[config.mk]
export PLATFORM = ihp-sg13g2
export DESIGN_NAME = mfm_data_separator
export DESIGN_NICKNAME = d
export VERILOG_FILES = /design/src/rtl/mfm_data_separator.sv
export SDC_FILE = /design/constraint.sdc
export NUM_CORES = 1
export LEC_CHECK = 0
export ABC_CLOCK_PERIOD_IN_PS = 2700
export BUFFER_PORTS_ARGS = -buffer_cell sg13g2_buf_2
export CAP_MARGIN = 10
export CORE_MARGIN = 22
export CORE_UTILIZATION = 50
export CTS_BUF_LIST = sg13g2_buf_4 sg13g2_buf_8
export DETAILED_ROUTE_END_ITERATION = 7
export PLACE_DENSITY = 0.72
export SLEW_MARGIN = 20
export SYNTH_ARGS = -nofsm -noshare
export SYNTH_HDL_FRONTEND = slang
export SYNTH_SLANG_ARGS = --single-unit
[constraint.sdc]
create_clock -name clk_50 -period 2.7 [get_ports clk_50]
set_input_delay 0.27 -clock clk_50 [delete_from_list [all_inputs] [get_ports clk_50]]
set_output_delay 0.27 -clock clk_50 [all_outputs]
set_load 0.05 [all_outputs]
[src/rtl/mfm_data_separator.sv]
// rtl/mfm_data_separator.sv - digital PLL and data separator for raw MFM read data
// Tracks edges with a proportionally corrected half-cell phase counter and splits clock/data bits.
module mfm_data_separator #(
  parameter int HALF_CELL   = 10,
  parameter int CNT_W       = 5,
  parameter int SYNC_STAGES = 2,
  parameter int GAIN_SHIFT  = 0,
  parameter int LOCK_TOL    = 2,
  parameter int LOCK_COUNT  = 16,
  parameter int MAX_IDLE    = 8
) (
  input  logic                    clk_50,
  input  logic                    rst_n,
  input  logic                    raw_mfm,
  input  logic                    slip,
  output logic                    dpll_clk,
  output logic                    window,
  output logic                    bit_valid,
  output logic                    bit_data,
  output logic                    clock_bit,
  output logic signed [CNT_W:0]   phase_err,
  output logic                    err_valid,
  output logic                    locked
);

  localparam int LC_W   = $clog2(LOCK_COUNT + 1);
  localparam int IDLE_W = $clog2(MAX_IDLE + 1);
  localparam logic [CNT_W-1:0]  CENTER   = CNT_W'(HALF_CELL / 2);
  localparam logic [CNT_W:0]    LAST_EXT = (CNT_W + 1)'(HALF_CELL - 1);
  localparam logic [CNT_W:0]    IN_TOL   = (CNT_W + 1)'(LOCK_TOL);
  localparam logic [LC_W-1:0]   LOCK_MAX = LC_W'(LOCK_COUNT);
  localparam logic [IDLE_W-1:0] IDLE_MAX = IDLE_W'(MAX_IDLE);

  logic [SYNC_STAGES-1:0] sync_q, sync_d;
  logic                   dly_q, dly_d;
  logic [CNT_W-1:0]       ph_q, ph_d;
  logic                   window_q, window_d;
  logic                   dpll_q, dpll_d;
  logic                   hit_q, hit_d;
  logic                   clk_hold_q, clk_hold_d;
  logic                   bit_valid_q, bit_valid_d;
  logic                   bit_data_q, bit_data_d;
  logic                   clock_bit_q, clock_bit_d;
  logic signed [CNT_W:0]  phase_err_q, phase_err_d;
  logic                   err_valid_q, err_valid_d;
  logic [LC_W-1:0]        lock_cnt_q, lock_cnt_d;
  logic [IDLE_W-1:0]      idle_q, idle_d;
  logic                   locked_q, locked_d;

  logic                   mfm_edge;
  logic signed [CNT_W:0]  err, err_shift, c_ext;
  logic [CNT_W:0]         err_abs;
  logic                   close, win_hit;

  always_comb begin
    sync_d      = {sync_q[SYNC_STAGES-2:0], raw_mfm};
    dly_d       = sync_q[SYNC_STAGES-1];
    mfm_edge    = sync_q[SYNC_STAGES-1] & ~dly_q;

    // Corrected phase c stays between ph and CENTER, so it never leaves the counter range
    err       = $signed({1'b0, ph_q}) - $signed({1'b0, CENTER});
    err_shift = err >>> GAIN_SHIFT;
    c_ext     = mfm_edge ? ($signed({1'b0, ph_q}) - err_shift) : $signed({1'b0, ph_q});
    err_abs   = err[CNT_W] ? $unsigned(-err) : $unsigned(err);
    close     = ($unsigned(c_ext) == LAST_EXT);
    win_hit   = hit_q | mfm_edge;

    ph_d        = close ? '0 : (c_ext[CNT_W-1:0] + CNT_W'(1));
    window_d    = window_q ^ close ^ slip;
    dpll_d      = dpll_q ^ close;
    hit_d       = close ? 1'b0 : win_hit;
    clk_hold_d  = (close & ~window_q) ? win_hit : clk_hold_q;
    bit_valid_d = close & window_q;
    bit_data_d  = (close & window_q) ? win_hit : bit_data_q;
    clock_bit_d = (close & window_q) ? clk_hold_q : clock_bit_q;
    phase_err_d = mfm_edge ? err : phase_err_q;
    err_valid_d = mfm_edge;

    lock_cnt_d  = lock_cnt_q;
    idle_d      = idle_q;
    locked_d    = locked_q;
    if (mfm_edge) begin
      idle_d = '0;
      if (err_abs <= IN_TOL) begin
        lock_cnt_d = (lock_cnt_q == LOCK_MAX) ? lock_cnt_q : (lock_cnt_q + LC_W'(1));
        locked_d   = locked_q | (lock_cnt_d == LOCK_MAX);
      end else begin
        lock_cnt_d = '0;
        locked_d   = 1'b0;
      end
    end else if (close && !hit_q) begin
      idle_d = (idle_q == IDLE_MAX) ? idle_q : (idle_q + IDLE_W'(1));
      if (idle_d == IDLE_MAX) begin
        lock_cnt_d = '0;
        locked_d   = 1'b0;
      end
    end
  end

  always_ff @(posedge clk_50) begin
    if (!rst_n) begin
      sync_q      <= '0;
      dly_q       <= 1'b0;
      ph_q        <= '0;
      window_q    <= 1'b0;
      dpll_q      <= 1'b1;
      hit_q       <= 1'b0;
      clk_hold_q  <= 1'b0;
      bit_valid_q <= 1'b0;
      bit_data_q  <= 1'b0;
      clock_bit_q <= 1'b0;
      phase_err_q <= '0;
      err_valid_q <= 1'b0;
      lock_cnt_q  <= '0;
      idle_q      <= '0;
      locked_q    <= 1'b0;
    end else begin
      sync_q      <= sync_d;
      dly_q       <= dly_d;
      ph_q        <= ph_d;
      window_q    <= window_d;
      dpll_q      <= dpll_d;
      hit_q       <= hit_d;
      clk_hold_q  <= clk_hold_d;
      bit_valid_q <= bit_valid_d;
      bit_data_q  <= bit_data_d;
      clock_bit_q <= clock_bit_d;
      phase_err_q <= phase_err_d;
      err_valid_q <= err_valid_d;
      lock_cnt_q  <= lock_cnt_d;
      idle_q      <= idle_d;
      locked_q    <= locked_d;
    end
  end

  assign dpll_clk  = dpll_q;
  assign window    = window_q;
  assign bit_valid = bit_valid_q;
  assign bit_data  = bit_data_q;
  assign clock_bit = clock_bit_q;
  assign phase_err = phase_err_q;
  assign err_valid = err_valid_q;
  assign locked    = locked_q;

endmodule

==> results.cfg <==
[status]
status = finished clean

[yosys]
synth_comb_area_leader = simple AND/OR/NAND/NOR gates
avgSynthCellArea_um2 = 17.7
synth_xor_area_frac = 0.0504
synthMuxAreaShare = 0.0189
synth_area_um2 = 2880
synthFlopType = dfrbpq_1
ys_ff_latch = 32
synth-compound-area-share = 0.113
yosysSeqAreaShare = 0.544
ys_warn_count = 1
synth_cell_types = 30
yosys.area_share.simple = 0.227
synth_cells = 163

[grt]
grt_pass1_vias = 1201
use_metal3 = 0.0660
grt_util_all_layers = 0.0453
grt-ovfl-total = 0
grt_max_degree = 9
grt_pass1_wl_mm = 7.04
metal4_usage = 0.00134
use_metal2 = 0.121
busiest_layer = Metal2
antenna_found_initial = 0

[final_layout]
fin_cells = 220
layout-drive-gt1-share = 0.132
final_nets = 226
diodes = 0
fill_cells = 296
layout-area-overhead-vs-synth_pct = 16.2

[clock_tree]
clk_pin_slew_ns = 0.04
cts_tree = done
cts-buffers-inserted = 9
clockBufferDepth = 2
ctsHoldBuffers = 0
clock_sinks = 32
postCtsSetupBuffers = 0
clk_latency_ns = 0.21
cts_resized = 0
htree_levels = 3
clock-root-buffer = buf_4

[floorplan]
core_area_um2 = 5410
dieArea_um2 = 14400
fp.dieW_um = 120
ios = 17
start_util = 0.532
taps = 0
chipHeight_um = 120
rows = 19

[drt]
wl_mm = 4.28
vias = 1180
metal4_length_um = 98
drc_errors = 0
drt_first_pass_iters = 4
metal2_length_mm = 2.45
wl_per_cell_um = 19.4
postRouteAntennaNets = 0
drtIter0Drc = 115
vias_per_cell = 5.36
wl_metal3_mm = 1.73

[place]
placed_cells_incl_taps = 211
place.gp.congestion = 0.467
port_buffers = 16
dp_slack_ns = 1.47
dpl.hpwl_mm = 3.37

[timing]
max_slew.worst_pin.slew_ns = 0.397
worst_slack_ns = 1.47
hold_violations = 0
setup_viol = 0
slew-limit-headroom = 0.842
period_share = 0.455
period_minus_slack_ns = 1.23
max_freq_ghz = 0.814
tns_ns = 0
rsz0062_at_grt = false
drv_fanout = 0
holdWs_ns = 0.208
slew_violations = 0
finalClockSkew_ns = 0.00391

[power_and_ir_drop]
powerDensity_nw_per_um2 = 283
p_leak_nw = 140
ir_worst_vdd_mv = 1.95

[min_path]
worstHoldStart = raw_mfm
min_path_cells = 2
hold_path.class = input port to register

[worst_setup_path]
cp_max_fo = 8
r2r_start = ph_q[4]$_SDFF_PP0_
cp-startpoint = ph_q[4]$_SDFF_PP0_
arrival_ns = 1.32
worst_setup_path_start_kind = register
cp.required_ns = 2.79
reg2regPathDepth = 5
endpoint_kind = register
crit_type = register to register

[job]
maxCapViolCount = 0
## cell usage after synthesis, types with 3 or more instances
cell	instances	area, um^2
dfrbpq_1	32	1570
o21ai_1	18	163
nand2_1	13	94.3
nor2_1	10	72.6
and2_1	9	81.6
inv_1	9	49.0
nand3_1	9	81.6
a21oi_1	8	72.6
xnor2_1	8	116
nand4_1	6	65.3
nor3_1	6	54.4
nor2b_1	5	45.4
a221oi_1	3	43.5
buf_1	3	21.8
mux2_1	3	54.4
## routing by layer
layer | vias to the layer above | share of wire
Metal5 | - | 0
Metal4 | 0 | 0.023
Metal3 | 19 | 0.40
Metal2 | 486 | 0.57
Metal1 | 675 | -
## critical path, cell delays in order (launching register included)
cell and delay (ns):
dfrbpq_1 0.22, nand2b_2 0.14, nor4_2 0.17, buf_1 0.21
and4_1 0.20, mux2_1 0.17
## worst paths after layout
kind / to / slack (ns)
max: idle_q[3]$_SDFFE_PP0P_ / 1.47
min: sync_q[0]$_SDFF_PN0_ / 0.21
max reg2reg: idle_q[3]$_SDFFE_PP0P_ / 1.47
min reg2reg: sync_q[1]$_SDFF_PN0_ / 0.26
## flip-flops by register name (all words and copies together), names as in the netlist
name and count:
phase_err 6, lock_cnt_q 5, ph_q 5, idle_q 4
sync_q 2, bit_data 1, bit_valid 1, clk_hold_q 1
clock_bit 1, dly_q 1, dpll_clk 1, err_valid 1
hit_q 1, locked 1, window 1
## through the flow
| stage | total power, mW | area [um^2] | utilization |
|---|---|---|---|
| 3_3_place_gp | 0.732 | 3220 | 0.595 |
| 6_report | 0.948 | 3350 | 0.619 |
| 2_1_floorplan | 0.723 | 3110 | - |
| 3_5_place_dp | 0.733 | 3220 | 0.595 |
| 4_1_cts | 0.958 | 3350 | 0.619 |
| 5_1_grt | 0.982 | 3350 | 0.619 |
## layout by cell type, fill, tap and decap left out, types with 3 or more instances in the layout
cell type  synthesis  layout
dfrbpq_1          32      32
nand2_1           13      13
o21ai_1           18      18
nand4_1            6       6
mux2_1             3       3
nor3_1             6       6
nor2_1            10      10
buf_2              1      16
xnor2_1            8       8
nand3_1            9       9
a221oi_1           3       3
buf_1              3       6
a21oi_1            8       8
and2_1             9       9
buf_4              0       9
tiehi              1      32
nor2b_1            5       5
inv_1              9       9
## cell type report
class / count / area [um^2] / area share
Tie cell: 32 / 232 / 0.0693
Multi-Input combinational cell: 116 / 1180 / 0.353
Clock buffer: 9 / 131 / 0.0390
Timing Repair Buffer: 22 / 189 / 0.0563
Sequential cell: 32 / 1570 / 0.468
Inverter: 9 / 49.0 / 0.0146
## logic make-up (layout without fill, tap and decap cells)
family,Yosys count,count (layout)
flip-flops,32,32
AND/OR/NAND/NOR,70,70
other,1,32
AO/OA/AOI/OAI,33,33
XOR/XNOR,10,10
multiplexers,3,3
buffers and inverters,14,40
## where the power goes
group	internal [mW]	switching, mW	total [mW]
Combinational	0.0197	0.0427	0.0625
Clock	0.121	0.100	0.222
Sequential	0.656	0.00754	0.664
Note: power is estimated with default switching activity, not from simulation.
